Note: the PDK is modified. The flow below ran on ASAP7 with modified .lib files, in which the cells' delays, pin capacitances and power were randomly rescaled. The results are therefore not those of the original ASAP7. The other PDK files (.lef, .gds, wire RC) are unchanged.

### src/rtl/shift_scheduler_pkg.sv
// Shared definitions for the shift scheduler: FSM state encoding and
// default datapath widths.
package shift_scheduler_pkg;

    localparam int DEF_WIDTH  = 4;
    localparam int DEF_DIST_W = 4;

    typedef enum logic [1:0] {
        IDLE  = 2'd0,
        SHIFT = 2'd1,
        DONE  = 2'd2
    } state_t;

endpackage

### src/rtl/shift_scheduler_rr_arbiter2.sv
// Two-way round-robin arbiter: pointer names the requester that wins a tie.
module rr_arbiter2 (
    input  logic [1:0] valid,
    input  logic       pointer,
    output logic [1:0] grant
);

    // One-hot grant; a lone requester always wins, a tie goes to the pointer.
    always_comb begin
        grant    = '0;
        grant[0] = valid[0] & (~valid[1] | ~pointer);
        grant[1] = valid[1] & (~valid[0] |  pointer);
    end

endmodule

### src/rtl/shift_scheduler.sv
// Two-requester serial right-shifter. A granted job is latched, shifted
// one bit per cycle min(dist, WIDTH) times, then held until the consumer
// takes it.
module shift_scheduler
    import shift_scheduler_pkg::*;
#(
    parameter int WIDTH  = DEF_WIDTH,
    parameter int DIST_W = DEF_DIST_W
) (
    input  logic              clock,
    input  logic              reset_n,
    input  logic              req0_valid,
    input  logic [WIDTH-1:0]  req0_value,
    input  logic [DIST_W-1:0] req0_dist,
    output logic              req0_ready,
    input  logic              req1_valid,
    input  logic [WIDTH-1:0]  req1_value,
    input  logic [DIST_W-1:0] req1_dist,
    output logic              req1_ready,
    output logic              res_valid,
    input  logic              res_ready,
    output logic [WIDTH-1:0]  res_value,
    output logic              res_id,
    output logic              busy
);

    localparam int CNT_W = $clog2(WIDTH + 1);

    state_t            state;
    logic              pointer;
    logic [WIDTH-1:0]  data;
    logic              id;
    logic [CNT_W-1:0]  count;
    logic [1:0]        grant;
    logic [DIST_W-1:0] sel_dist;
    logic [CNT_W-1:0]  load_cnt;

    rr_arbiter2 u_arb (
        .valid   ({req1_valid, req0_valid}),
        .pointer (pointer),
        .grant   (grant)
    );

    // Grants are only offered while idle; reset forces IDLE so they then
    // follow valid and the pointer alone.
    always_comb begin
        req0_ready = (state == IDLE) & grant[0];
        req1_ready = (state == IDLE) & grant[1];
    end

    // Shift count for the winning job, saturated at WIDTH since further
    // shifts cannot change an all-zero word.
    always_comb begin
        sel_dist = grant[1] ? req1_dist : req0_dist;
        if (32'(sel_dist) >= WIDTH) begin
            load_cnt = CNT_W'(WIDTH);
        end else begin
            load_cnt = CNT_W'(sel_dist);
        end
    end

    assign res_value = data;
    assign res_id    = id;

    // Control FSM and shift datapath with registered status outputs.
    always_ff @(posedge clock or negedge reset_n) begin
        if (!reset_n) begin
            state     <= IDLE;
            pointer   <= 1'b0;
            data      <= '0;
            id        <= 1'b0;
            count     <= '0;
            res_valid <= 1'b0;
            busy      <= 1'b0;
        end else begin
            unique case (state)
                IDLE: begin
                    if (|grant) begin
                        data    <= grant[1] ? req1_value : req0_value;
                        id      <= grant[1];
                        count   <= load_cnt;
                        pointer <= ~grant[1];
                        busy    <= 1'b1;
                        if (load_cnt == '0) begin
                            state     <= DONE;
                            res_valid <= 1'b1;
                        end else begin
                            state <= SHIFT;
                        end
                    end
                end
                SHIFT: begin
                    data  <= data >> 1;
                    count <= count - CNT_W'(1);
                    if (count == CNT_W'(1)) begin
                        state     <= DONE;
                        res_valid <= 1'b1;
                    end
                end
                DONE: begin
                    if (res_ready) begin
                        state     <= IDLE;
                        res_valid <= 1'b0;
                        busy      <= 1'b0;
                    end
                end
                default: begin
                    state     <= IDLE;
                    res_valid <= 1'b0;
                    busy      <= 1'b0;
                end
            endcase
        end
    end

endmodule

### config.mk
export PLATFORM = asap7
export DESIGN_NAME = shift_scheduler
export DESIGN_NICKNAME = d
export VERILOG_FILES = /design/src/rtl/shift_scheduler_pkg.sv /design/src/rtl/shift_scheduler_rr_arbiter2.sv /design/src/rtl/shift_scheduler.sv
export SDC_FILE = /design/constraint.sdc
export NUM_CORES = 1
export LEC_CHECK = 0
export BC_NLDM_LIB_FILES = /design/modified/asap7sc7p5t_AO_RVT_FF_nldm_211120.lib /design/modified/asap7sc7p5t_INVBUF_RVT_FF_nldm_220122.lib /design/modified/asap7sc7p5t_OA_RVT_FF_nldm_211120.lib /design/modified/asap7sc7p5t_SIMPLE_RVT_FF_nldm_211120.lib /design/modified/asap7sc7p5t_SEQ_RVT_FF_nldm_220123.lib
export BUFFER_PORTS_ARGS = -buffer_cell BUFx2_ASAP7_75t_R
export CAP_MARGIN = 10
export CORE_MARGIN = 1
export CORE_UTILIZATION = 40
export CORNER = BC
export CTS_CLUSTER_DIAMETER = 30
export DETAILED_ROUTE_END_ITERATION = 10
export GPL_TIMING_DRIVEN = 0
export PLACE_DENSITY = 0.67
export SYNTH_ARGS = -nofsm -noshare
export SYNTH_HDL_FRONTEND = slang
export SYNTH_SLANG_ARGS = --single-unit
### constraint.sdc
# times in ps, capacitances in fF
create_clock -name clock -period 130 [get_ports clock]
set_clock_uncertainty 10 [all_clocks]
set_input_delay 19.5 -clock clock [delete_from_list [all_inputs] [get_ports clock]]
set_output_delay 19.5 -clock clock [all_outputs]
set_load 0.5 [all_outputs]
### asap7_excerpts/config.mk
# Some lines of asap7/config.mk
# A value set with ?= is a default, which the design's own settings replace.
export DONT_USE_CELLS          = *x1p*_ASAP7* *xp*_ASAP7*
export DONT_USE_CELLS          += SDF* ICG*
export IO_PLACER_H             ?= M4
export IO_PLACER_V             ?= M5
export MIN_ROUTING_LAYER       ?= M2
export MIN_CLK_ROUTING_LAYER   ?= M4
export MAX_ROUTING_LAYER       ?= M7
### asap7_excerpts/tech.lef
# Some lines of asap7/lef/asap7_tech_1x_201209.lef
LAYER M1
  TYPE ROUTING ;
  DIRECTION VERTICAL ;
  PITCH 0.036 ;
  WIDTH 0.018 ;
END M1
LAYER M2
  TYPE ROUTING ;
  DIRECTION HORIZONTAL ;
  WIDTH 0.018 ;
  PITCH 0.045 0.036 ;
END M2
LAYER M3
  TYPE ROUTING ;
  DIRECTION VERTICAL ;
  PITCH 0.036 ;
  WIDTH 0.018 ;
END M3
LAYER M4
  TYPE ROUTING ;
  DIRECTION HORIZONTAL ;
  PITCH 0.048 ;
  WIDTH 0.024 ;
END M4
LAYER M5
  TYPE ROUTING ;
  DIRECTION VERTICAL ;
  PITCH 0.048 ;
  WIDTH 0.024 ;
END M5
LAYER M6
  TYPE ROUTING ;
  DIRECTION HORIZONTAL ;
  PITCH 0.064 ;
  WIDTH 0.032 ;
END M6
LAYER M7
  TYPE ROUTING ;
  DIRECTION VERTICAL ;
  PITCH 0.064 ;
  WIDTH 0.032 ;
  TYPE ROUTING ;
  DIRECTION VERTICAL ;
END M7
# Some lines of asap7/lef/asap7sc7p5t_28_R_1x_220121a.lef
SITE asap7sc7p5t
  CLASS CORE ;
  SIZE 0.054 BY 0.270 ;
END asap7sc7p5t
### asap7_excerpts/setRC.tcl
# Some lines of asap7/setRC.tcl
# Resistance in kohm and capacitance in fF, per um of wire. Final timing uses extracted values instead.
set_layer_rc -layer M2 -resistance 4.62311E-02 -capacitance 1.84542E-01
set_layer_rc -layer M3 -resistance 3.63251E-02 -capacitance 1.53955E-01
set_layer_rc -layer M4 -resistance 2.03083E-02 -capacitance 1.89434E-01
set_layer_rc -layer M5 -resistance 1.93005E-02 -capacitance 1.71593E-01
set_layer_rc -layer M6 -resistance 1.18619E-02 -capacitance 1.76146E-01
set_layer_rc -layer M7 -resistance 1.25311E-02 -capacitance 1.47030E-01
set_wire_rc -signal -resistance 3.23151E-02 -capacitance 1.73323E-01
set_wire_rc -clock -resistance 5.13971E-02 -capacitance 1.44549E-01
### asap7_excerpts/modified/cells.lib
/* modified .lib: these are not the original PDK's values */
/* Excerpt of the modified library that the flow read. It holds, for a selection of cell families,
   the type with the most total area after synthesis. Some cells of the worst setup path after
   synthesis are included. Delay tables are given for some arcs of that path, cut to the rows and
   columns near its slews and loads. Where several tables fit an arc's edges, the slowest sets its
   delay; tables that set no delay on this path are left out. Further tables are examples, with
   their first few index points only. All files have the units and conditions of the first.
   Everything else is left out. */
/* /design/modified/asap7sc7p5t_AO_RVT_FF_nldm_211120.lib (modified) */
library (asap7sc7p5t_AO_RVT_FF_nldm_211120) {
  delay_model : table_lookup;
  capacitive_load_unit (1,ff);
  leakage_power_unit : "1pW";
  time_unit : "1ps";
  voltage_unit : "1V";
  nom_voltage : 0.77;
  lu_table_template (delay_template_7x7_x1) {
    variable_1 : input_net_transition;
    variable_2 : total_output_net_capacitance;
  }
  power_lut_template (power_template_7x7_x1) {
    variable_1 : input_transition_time;
    variable_2 : total_output_net_capacitance;
  }
  cell (AO21x1_ASAP7_75t_R) {
    area : 0.08748;
    leakage_power () {
      value : 63.1516;
    }
    pin (Y) {
      direction : output;
      function : "(A1 * A2) + (B)";
      timing () {
        related_pin : "A1";
        timing_sense : positive_unate;
        timing_type : combinational;
        cell_rise (delay_template_7x7_x1) {
          index_1 ("5, 10, 20");
          index_2 ("0.72, 1.44");
          values ( \
            "9.47523, 11.2232", \
            "10.1499, 11.9007", \
            "11.2669, 13.0498" \
          );
        }
      }
      internal_power () {
        related_pin : "B";
        when : "(!A1 * !A2)";
        rise_power (power_template_7x7_x1) {
          index_1 ("5, 10, 20");
          index_2 ("0.72, 1.44");
          values ( \
            "0.109615, 0.114772", \
            "0.104352, 0.108596", \
            "0.10127, 0.105117" \
          );
        }
      }
    }
    pin (A1) {
      direction : input;
      capacitance : 0.520807;
    }
    pin (A2) {
      direction : input;
      capacitance : 0.532705;
    }
    pin (B) {
      direction : input;
      capacitance : 0.532949;
    }
  }
}
/* /design/modified/asap7sc7p5t_INVBUF_RVT_FF_nldm_220122.lib (modified) */
library (asap7sc7p5t_INVBUF_RVT_FF_nldm_211120) {
  lu_table_template (delay_template_7x7_x1) {
    variable_1 : input_net_transition;
    variable_2 : total_output_net_capacitance;
  }
  cell (BUFx2_ASAP7_75t_R) {
    area : 0.0729;
    leakage_power () {
      value : 66.9735;
    }
    pin (Y) {
      direction : output;
      function : "A";
      timing () {
        related_pin : "A";
        timing_sense : positive_unate;
        timing_type : combinational;
        cell_rise (delay_template_7x7_x1) {
          index_1 ("5, 10");
          index_2 ("1.44, 2.88");
          values ( \
            "7.05815, 8.33019", \
            "7.90625, 9.17505" \
          );
        }
      }
    }
    pin (A) {
      direction : input;
      capacitance : 0.496256;
    }
  }
  cell (INVx1_ASAP7_75t_R) {
    area : 0.04374;
    leakage_power () {
      value : 27.0714;
    }
    pin (Y) {
      direction : output;
      function : "!A";
      timing () {
        related_pin : "A";
        timing_sense : negative_unate;
        timing_type : combinational;
        cell_rise (delay_template_7x7_x1) {
          index_1 ("5, 10, 20");
          index_2 ("0.72, 1.44, 2.88");
          values ( \
            "2.88291, 3.9791, 6.12562", \
            "3.70332, 4.91255, 7.04939", \
            "4.86435, 6.47058, 9.00161" \
          );
        }
      }
    }
    pin (A) {
      direction : input;
      capacitance : 0.594833;
    }
  }
}
/* /design/modified/asap7sc7p5t_OA_RVT_FF_nldm_211120.lib (modified) */
library (asap7sc7p5t_OA_RVT_FF_nldm_211120) {
  lu_table_template (delay_template_7x7_x1) {
    variable_1 : input_net_transition;
    variable_2 : total_output_net_capacitance;
  }
  cell (OA211x2_ASAP7_75t_R) {
    area : 0.11664;
    leakage_power () {
      value : 130.745;
    }
    pin (Y) {
      direction : output;
      function : "(A1 * B * C) + (A2 * B * C)";
      timing () {
        related_pin : "A2";
        timing_sense : positive_unate;
        timing_type : combinational;
        cell_fall (delay_template_7x7_x1) {
          index_1 ("5, 10");
          index_2 ("1.44, 2.88");
          values ( \
            "21.1488, 23.8061", \
            "22.3796, 25.0264" \
          );
        }
      }
      timing () {
        related_pin : "C";
        timing_sense : positive_unate;
        timing_type : combinational;
        when : "(A1 * A2 * B)";
        cell_fall (delay_template_7x7_x1) {
          index_1 ("5, 10");
          index_2 ("1.44, 2.88");
          values ( \
            "25.7865, 28.5457", \
            "27.2371, 30.0089" \
          );
        }
      }
    }
    pin (A1) {
      direction : input;
      capacitance : 0.503284;
    }
    pin (A2) {
      direction : input;
      capacitance : 0.53049;
    }
    pin (B) {
      direction : input;
      capacitance : 0.406426;
    }
    pin (C) {
      direction : input;
      capacitance : 0.415953;
    }
  }
}
/* /design/modified/asap7sc7p5t_SIMPLE_RVT_FF_nldm_211120.lib (modified) */
library (asap7sc7p5t_SIMPLE_RVT_FF_nldm_250407) {
  lu_table_template (delay_template_7x7) {
    variable_1 : input_net_transition;
    variable_2 : total_output_net_capacitance;
  }
  power_lut_template (power_template_7x7) {
    variable_1 : input_transition_time;
    variable_2 : total_output_net_capacitance;
  }
  cell (AND2x4_ASAP7_75t_R) {
    area : 0.1458;
    pin (Y) {
      direction : output;
      function : "(A * B)";
      timing () {
        related_pin : "A";
        timing_sense : positive_unate;
        timing_type : combinational;
        cell_fall (delay_template_7x7) {
          index_1 ("20, 40");
          index_2 ("2.88, 5.76");
          values ( \
            "10.986, 12.257", \
            "13.8995, 15.2287" \
          );
        }
      }
    }
    pin (A) {
      direction : input;
      capacitance : 1.28625;
    }
    pin (B) {
      direction : input;
      capacitance : 1.23952;
    }
  }
  cell (AND3x1_ASAP7_75t_R) {
    area : 0.08748;
    cell_leakage_power : 74.7995;
    leakage_power () {
      value : 74.7995;
    }
    pin (Y) {
      direction : output;
      function : "(A * B * C)";
      internal_power () {
        related_pin : "C";
        rise_power (power_template_7x7) {
          index_1 ("5, 10, 20");
          index_2 ("0.72, 1.44");
          values ( \
            "0.344019, 0.353361", \
            "0.333875, 0.343116", \
            "0.324463, 0.330509" \
          );
        }
      }
    }
    pin (A) {
      direction : input;
      capacitance : 0.744787;
    }
    pin (B) {
      direction : input;
      capacitance : 0.69819;
    }
    pin (C) {
      direction : input;
      capacitance : 0.735775;
    }
  }
  cell (NAND2x1_ASAP7_75t_R) {
    area : 0.08748;
    cell_leakage_power : 91.2785;
    leakage_power () {
      value : 91.2785;
    }
    pin (Y) {
      direction : output;
      function : "(!A) + (!B)";
      timing () {
        related_pin : "A";
        timing_sense : negative_unate;
        timing_type : combinational;
        cell_rise (delay_template_7x7) {
          index_1 ("5, 10");
          index_2 ("0.72, 1.44, 2.88");
          values ( \
            "5.50601, 6.92761, 9.691", \
            "6.66973, 8.09982, 10.882" \
          );
        }
      }
    }
    pin (A) {
      direction : input;
      capacitance : 0.927923;
    }
    pin (B) {
      direction : input;
      capacitance : 0.929273;
    }
  }
  cell (NOR2x1_ASAP7_75t_R) {
    area : 0.08748;
    cell_leakage_power : 65.1395;
    leakage_power () {
      value : 65.1395;
    }
    pin (Y) {
      direction : output;
      function : "(!A * !B)";
      timing () {
        related_pin : "A";
        timing_sense : negative_unate;
        timing_type : combinational;
        cell_rise (delay_template_7x7) {
          index_1 ("5, 10, 20");
          index_2 ("0.72, 1.44, 2.88");
          values ( \
            "6.10934, 7.81028, 11.1371", \
            "7.20671, 8.96194, 12.3054", \
            "8.62048, 10.7132, 14.4283" \
          );
        }
      }
    }
    pin (A) {
      direction : input;
      capacitance : 1.07855;
    }
    pin (B) {
      direction : input;
      capacitance : 1.09315;
    }
  }
  cell (OR2x4_ASAP7_75t_R) {
    area : 0.11664;
    cell_leakage_power : 244.16;
    leakage_power () {
      value : 244.16;
    }
    pin (Y) {
      direction : output;
      function : "(A) + (B)";
    }
    pin (A) {
      direction : input;
      capacitance : 0.613127;
    }
    pin (B) {
      direction : input;
      capacitance : 0.611958;
    }
  }
  cell (OR4x1_ASAP7_75t_R) {
    area : 0.10206;
    pin (Y) {
      direction : output;
      function : "(A) + (B) + (C) + (D)";
      timing () {
        related_pin : "C";
        timing_sense : positive_unate;
        timing_type : combinational;
        cell_fall (delay_template_7x7) {
          index_1 ("5, 10, 20");
          index_2 ("0.72, 1.44");
          values ( \
            "16.5073, 18.4096", \
            "17.0969, 18.9905", \
            "18.2631, 20.1544" \
          );
        }
      }
    }
    pin (A) {
      direction : input;
      capacitance : 0.702915;
    }
    pin (B) {
      direction : input;
      capacitance : 0.6566;
    }
    pin (C) {
      direction : input;
      capacitance : 0.655197;
    }
    pin (D) {
      direction : input;
      capacitance : 0.674574;
    }
  }
  cell (TIEHIx1_ASAP7_75t_R) {
    area : 0.04374;
    cell_leakage_power : 0.743768;
    leakage_power () {
      value : 0.743768;
    }
    pin (H) {
      direction : output;
      function : "1";
    }
  }
}
/* /design/modified/asap7sc7p5t_SEQ_RVT_FF_nldm_220123.lib (modified) */
library (asap7sc7p5t_SEQ_RVT_FF_nldm_220123) {
  lu_table_template (delay_template_7x7) {
    variable_1 : input_net_transition;
    variable_2 : total_output_net_capacitance;
  }
  power_lut_template (passive_power_template_7x1) {
    variable_1 : input_transition_time;
  }
  cell (DFFASRHQNx1_ASAP7_75t_R) {
    area : 0.37908;
    leakage_power () {
      value : 209.738;
    }
    pin (QN) {
      direction : output;
      function : "IQN";
      timing () {
        related_pin : "CLK";
        timing_sense : non_unate;
        timing_type : rising_edge;
        cell_fall (delay_template_7x7) {
          index_1 ("5, 10");
          index_2 ("2.88, 5.76");
          values ( \
            "41.6134, 50.187", \
            "42.9821, 51.5532" \
          );
        }
      }
    }
    pin (CLK) {
      direction : input;
      capacitance : 0.4629;
      internal_power () {
        when : "(!D * !RESETN * !SETN * !QN)";
        rise_power (passive_power_template_7x1) {
          index_1 ("5, 10, 20");
          values ( \
            "0.444885, 0.438448, 0.432213" \
          );
        }
      }
    }
    pin (D) {
      direction : input;
      capacitance : 0.573555;
    }
    pin (RESETN) {
      direction : input;
      capacitance : 0.738676;
    }
    pin (SETN) {
      direction : input;
      capacitance : 1.0713;
    }
    ff (IQN,IQNN) {
      clear : "!SETN";
      clocked_on : "CLK";
      next_state : "!D";
      preset : "!RESETN";
    }
  }
}
# results with the modified .lib
# == Yosys cells after proc, flatten, opt, wreduce, memory -nomap -nowiden ==
# Cells that the tools add are included.
# totals
reg_bits,13
input_bits,21
output_inout_bits,9
word_cells,55
# classes
addsub,1
n_lt_le_gt_ge,1
n_eq_ne,7
muxes,19
n_bitwise,11
reduce_logical,9
# op_table
cell,n
2-to-1 mux 4 bit,3
2-to-1 mux 2 bit,4
one-hot mux 4 bit (2 select lines),1
2-to-1 mux 3 bit,2
one-hot mux 1 bit (3 select lines),2
one-hot mux 2 bit (3 select lines),1
one-hot mux 3 bit (2 select lines),1
AND reduction 3 bit,2
2-to-1 mux 1 bit,5
NOT 1 bit,5
bitwise AND 1 bit,4
greater-or-equal comparator 4 x 3 -> 1 bit (second input constant),1
inequality test 2 x 1 -> 1 bit (second input constant),2
inequality test 2 bit (second input constant),2
AND reduction 2 bit,2
AND reduction 4 bit,1
== test 3 x 1 -> 1 bit (second input constant),1
logical NOT 3 bit,1
subtractor 3 x 1 -> 3 bit (second input constant),1
== test 2 x 1 -> 1 bit (second input constant),1
== test 2 bit (second input constant),1
logical NOT 2 bit,1
bitwise OR 1 bit,2
nonzero test 2 bit,1
OR reduction 2 bit,1

# == Depth between registers and ports, before layout ==
# logic_depth
word_depth,10
ltp_mapped,6
ltp_nobuf,4

# == By module ==
# From an unflattened synthesis, not the netlist that was laid out.
# unflattened
cells_unflattened,100
area_unflattened_um2,13.107
# by_module_without_submodules
mod,instances,cells_each,area_each_um2,seq_area_each_um2
shift_scheduler,1,97,12.830,4.928
rr_arbiter2,1,3,0.277,0.000

# == Worst setup path after synthesis ==
# Ideal clock, no wire load.
# synth_path
path_kind,register to register
start,register pointer
end,register res_valid
setup_ps,5.2
t_arrival_ps,115.5
setup_slack_ps,-0.7
path_stages_with_launch,5
n_path_buf,0
period_less_slack_ps,130.7
path_cell_list,DFFASRHQNx1 -> AND2x4 -> OA211x2 -> OR4x1 -> OA211x2
# synth_via
elab_chain_len,8
word_cells_on_any_way,13
cone_classes,1 x order compare; 2 x eq/ne; 2 x mux; 5 x bitwise; 3 x reduce/logical
# synth_rtl
element,line_no,rtl
start: declaration,shift_scheduler.sv:30,logic pointer;
start signal: assignment,shift_scheduler.sv:82,pointer <= ~grant[1];
bitwise OR 1 bit,shift_scheduler_rr_arbiter2.sv:12,grant[1] = valid[1] & (~valid[0] | pointer);
bitwise AND 1 bit,shift_scheduler_rr_arbiter2.sv:12,
2-to-1 mux 4 bit,shift_scheduler.sv:54,sel_dist = grant[1] ? req1_dist : req0_dist;
greater-or-equal comparator 4 x 3 -> 1 bit,shift_scheduler.sv:55,if (32'(sel_dist) >= WIDTH) begin
2-to-1 mux 3 bit,shift_scheduler.sv:55,
logical NOT 3 bit,shift_scheduler.sv:84,if (load_cnt == '0) begin
inequality test 2 x 1 -> 1 bit (no line),--,
AND reduction 4 bit (no line) *,--,
end signal: assignment,shift_scheduler.sv:73,res_valid <= 1'b0;
end signal: assignment,shift_scheduler.sv:86,res_valid <= 1'b1;
end signal: assignment,shift_scheduler.sv:97,res_valid <= 1'b1;
end: declaration,shift_scheduler.sv:20,"output logic res_valid,"
# Mark *: on every way between the ends. The rest lies on a longest branch, timed or not.
# A chain may end at the register's enable or synchronous reset.

# == Worst setup path after layout ==
# layout_path
start,register pointer
end,register state[0]
# layout_via
elab_chain_len,9
word_cells_on_any_way,15
cone_classes,1 x order compare; 1 x eq/ne; 5 x mux; 5 x bitwise; 3 x reduce/logical
# layout_rtl
element,line_no,rtl
bitwise OR 1 bit,shift_scheduler_rr_arbiter2.sv:12,
bitwise AND 1 bit,shift_scheduler_rr_arbiter2.sv:12,
2-to-1 mux 4 bit,shift_scheduler.sv:54,
greater-or-equal comparator 4 x 3 -> 1 bit,shift_scheduler.sv:55,
2-to-1 mux 3 bit,shift_scheduler.sv:55,
logical NOT 3 bit,shift_scheduler.sv:84,
2-to-1 mux 2 bit,shift_scheduler.sv:84,
2-to-1 mux 2 bit,shift_scheduler.sv:78,if (|grant) begin
one-hot mux 2 bit (3 select lines),shift_scheduler.sv:76,unique case (state)
end signal: assignment,shift_scheduler.sv:85,state <= DONE;
end signal: assignment,shift_scheduler.sv:88,state <= SHIFT;
end signal: assignment,shift_scheduler.sv:96,state <= DONE;
end: declaration,shift_scheduler.sv:29,state_t state;
# Parallel ways exist; a longest one is shown, timed or not. The select of a mux whose other input is x is not followed.

# == The excerpt's cells in the synthesized netlist ==
# synth_cells_by_type
lib_cell,n,area_um2
DFFASRHQNx1,13,4.928
AO21x1,13,1.137
AND3x1,9,0.787
INVx1,16,0.700
NOR2x1,7,0.612
OA211x2,5,0.583
NAND2x1,6,0.525
BUFx2,4,0.292
AND2x4,1,0.146
OR2x4,1,0.117
OR4x1,1,0.102
TIEHIx1,1,0.044
types not in the excerpt (13),29,3.499
total,106,13.472

# == Worst setup path after synthesis, arc by arc ==
# Ideal clock, no wire load.
# synth_launch
path_kind,register to register
launch_clock_arrival_ps,0.0
# synth_path_arcs
lib_cell,pins,edges,in_slew_ps,load_cap_fF,cell_delay_ps,out_arrival_ps
DFFASRHQNx1,CLK->QN,rise->fall,0.0,3.27,41.4,41.4
AND2x4,A->Y,fall->fall,25.5,2.19,11.5,52.9
OA211x2,A2->Y,fall->fall,3.9,1.97,21.8,74.7
OR4x1,C->Y,fall->fall,12.0,0.41,16.5,91.2
OA211x2,C->Y,fall->fall,5.5,0.57,24.3,115.5
# synth_capture
t_arrival_ps,115.5
required_time_ps,114.8
setup_slack_ps,-0.7

# results with the modified .lib
==> results.toml <==
[outcome]
status = "complete, no violations"

[critical_path]
cp_slowest_stage_delay_ps = 33
critPathMaxFanout = 4
critPathLaunchType = "flip-flop"
endpoint_kind = "flip-flop"
cp-startpoint = "pointer$_DFFE_PN0P_"
critical_path_required_ps = 125
cp_cell_sequence = "BUFx3, AND2x4, OA211x2, BUFx3, OR4x2, OAI21x1"
r2r-start = "pointer$_DFFE_PN0P_"
crit_slowest_cell = "DFFASRHQNx1"
reg2reg_slack_ps = 3
r2r_cells = 6
cp_common_cell = "BUFx3"
worst-setup-path-type = "flip-flop to flip-flop"
r2r_end = "state[0]$_DFFE_PN0P_"
arrival_ps = 122

[die]
dieArea_um2 = 60.9
start_util_pct = 41.5
die_h_um = 7.80
ios = 30
core_um2 = 32.5
row_count = 21
die_x_um = 7.80

[logic_synthesis]
synthTopCellsByArea = "DFFASRHQNx1, AO21x1, AND3x1"
avgSynthCellArea_um2 = 0.127
seq_area_frac_synth_pct = 36.6
syn_inst = 106
yosysTopAreaCellShare_pct = 36.6
yosysMostFrequentCell = "INVx1"
yosysUniqueCellTypes = 25
async_reset_ff_share_pct = 100
synth_ff_type = "DFFASRHQNx1"
yosys-top-cells-count = "INVx1, AO21x1, DFFASRHQNx1"
syn_area_um2 = 13.5
yosys.area.top_type = "DFFASRHQNx1"
ys_ff_latch = 13
ys_warn_count = 1

[sta]
fin_crit_sh_pct = 97.8
tightest_slew_ps = 29.8
relSlewSlack_pct = 90.7
setup_viol = 0
finalCriticalPeriod_ps = 127
rsz0062_at_grt = "false"
hold_violations = 0
final.setup.worst_slack_ps = 2.84
slew_viol_final = 0
fmax_mhz = 7860

[clocking]
path_clk_slew_ps = 10
cts_tree = "done"
cts_buffers = 3
cts_htree_levels = 1
clk_latency_ps = 16
cts_buffer_depth = 2
clkSinkCount = 13
clock-root-buffer = "BUFx2"

[placement]
port_buffers = 28
place_ws_ps = -7.48
dp_hpwl_um = 230
place_area_um2 = 17.3
gp_congestion = 0.491

[power_and_ir_drop]
clock_power_share_pct = 8.3
swShare_pct = 35.1
irDropWorstVdd_mv = 22.1
p_switching_mw = 0.387
leakagePower_nw = 9.24
power_frac_comb_pct = 57.1
p_per_area_nw_per_um2 = 59900
p_int_mw = 0.717
p_seq_share_pct = 34.6

[global_routing]
grt_pass1_vias = 1147
grt_pass1_wl_um = 478
grt_max_degree = 14
gr-total-overflow = 0
grt_use_total_pct = 6.27

[route]
viasPerCell = 5.83
wirelength_um = 291
vias = 1172
dr.pass1.iters = 4
drtAntennaViolNets = 0
drc = 0
drt_iter0_drc = 32
avgRoutedWirePerCell_um = 1.45

[cells_and_area]
fin_area_um2 = 18.4
seq_area_um2 = 4.93
final_net_count = 181
fill_cells = 188
area_growth_pct = 36.8
final_layout_size_suffix_gt1_share_pct = 40.3
diodes = 0
multi_input_comb_area_um2 = 7.48

[job]
max_cap_viol_count = 0

[hold_path]
hp-class = "input pin to async pin"
## worst max-delay path, delay by kind of cell, from the launching register on
kind / cells / cell delay (ps)
compound gates: 2 / 26
buf+inv: 2 / 17
flops: 1 / 33
simple gates: 2 / 28
## worst max-delay path by stage
stage | cells after the start | end
floorplan | 4 | res_valid$_DFFE_PN0P_
global placement | 4 | res_valid$_DFFE_PN0P_
detailed placement | 4 | res_valid$_DFFE_PN0P_
CTS | 5 | res_valid$_DFFE_PN0P_
global route | 5 | res_valid$_DFFE_PN0P_
finish | 6 | state[0]$_DFFE_PN0P_
## cells by family (layout without fill, tap and decap cells)
logic type      after synthesis  after routing  synth area share [%]
compound gates               37             37                  31.2
buf+inv                      21             62                  8.44
flops                        13             13                  36.6
other cells                   1             13                 0.325
simple gates                 34             34                  23.5
## metrics by stage
step           cells  utilization, %  hold slack, ps  power (mW)  TNS [ps]
4_1_cts          196            55.4            4.02        1.06         0
2_1_floorplan    118               -           -5.54       0.837         0
3_3_place_gp     188            53.2            11.7       0.948     -11.4
3_5_place_dp     188            53.2            11.8       0.954     -12.9
6_report         201            56.8            3.51        1.10         0
5_1_grt          201            56.8            3.80        1.14         0
## power groups by stage
stage               Sequential (mW)  Clock, mW  Combinational, mW
finish                        0.382     0.0912              0.631
global route                  0.386     0.0978              0.660
CTS                           0.383     0.0915              0.589
detailed placement            0.393          0              0.560
global placement              0.393          0              0.555
floorplan                     0.388          0              0.448
## registers in the layout, indices dropped and copies added, names as in the netlist
| name | flops |
|---|---|
| res_valid | 1 |
| busy | 1 |
| res_value | 4 |
| count | 3 |
| res_id | 1 |
| pointer | 1 |
| state | 2 |
## repair_timing
action,4_1_cts,5_1_grt
gates resized for setup,2,1
gates cloned,0,0
setup buffers,1,5
endpoints found under the setup margin,4,1
hold endpoints to repair,13,0
pin swaps,0,3
hold buffers,3,0
## final cells by class
class	instances	share of cell area, %
Clock buffer	4	1.58
Buffer	5	2.45
Multi-Input combinational cell	71	40.6
Tap cell	42	6.65
Inverter	16	3.80
Tie cell	13	3.09
Sequential cell	13	26.7
Timing Repair Buffer	37	15.1
## routing by layer
layer / track usage (%) / routed length, um
M7: 0 / 0
M4: 2.29 / 28
M3: 12.8 / 143
M5: 3.24 / 19
M6: 0 / 0
M2: 12.6 / 100
## layout by cell type (no fill, tap or decap), types with 2 or more instances in the layout
| cell | netlist | layout |
|---|---|---|
| BUFx2 | 4 | 38 |
| INVx1 | 16 | 16 |
| AO21x1 | 13 | 13 |
| DFFASRHQNx1 | 13 | 13 |
| TIEHIx1 | 1 | 13 |
| AND3x1 | 9 | 9 |
| NOR2x1 | 7 | 7 |
| BUFx3 | 0 | 7 |
| OA21x2 | 5 | 5 |
| OA211x2 | 5 | 5 |
| NAND2x1 | 6 | 4 |
| AND4x1 | 4 | 4 |
| AO221x1 | 4 | 4 |
| AND2x2 | 3 | 3 |
| AO22x1 | 3 | 3 |
| NAND2x2 | 0 | 2 |
| OAI21x1 | 2 | 2 |
| AOI22x1 | 2 | 2 |
Power figures use the tool's default switching activity.
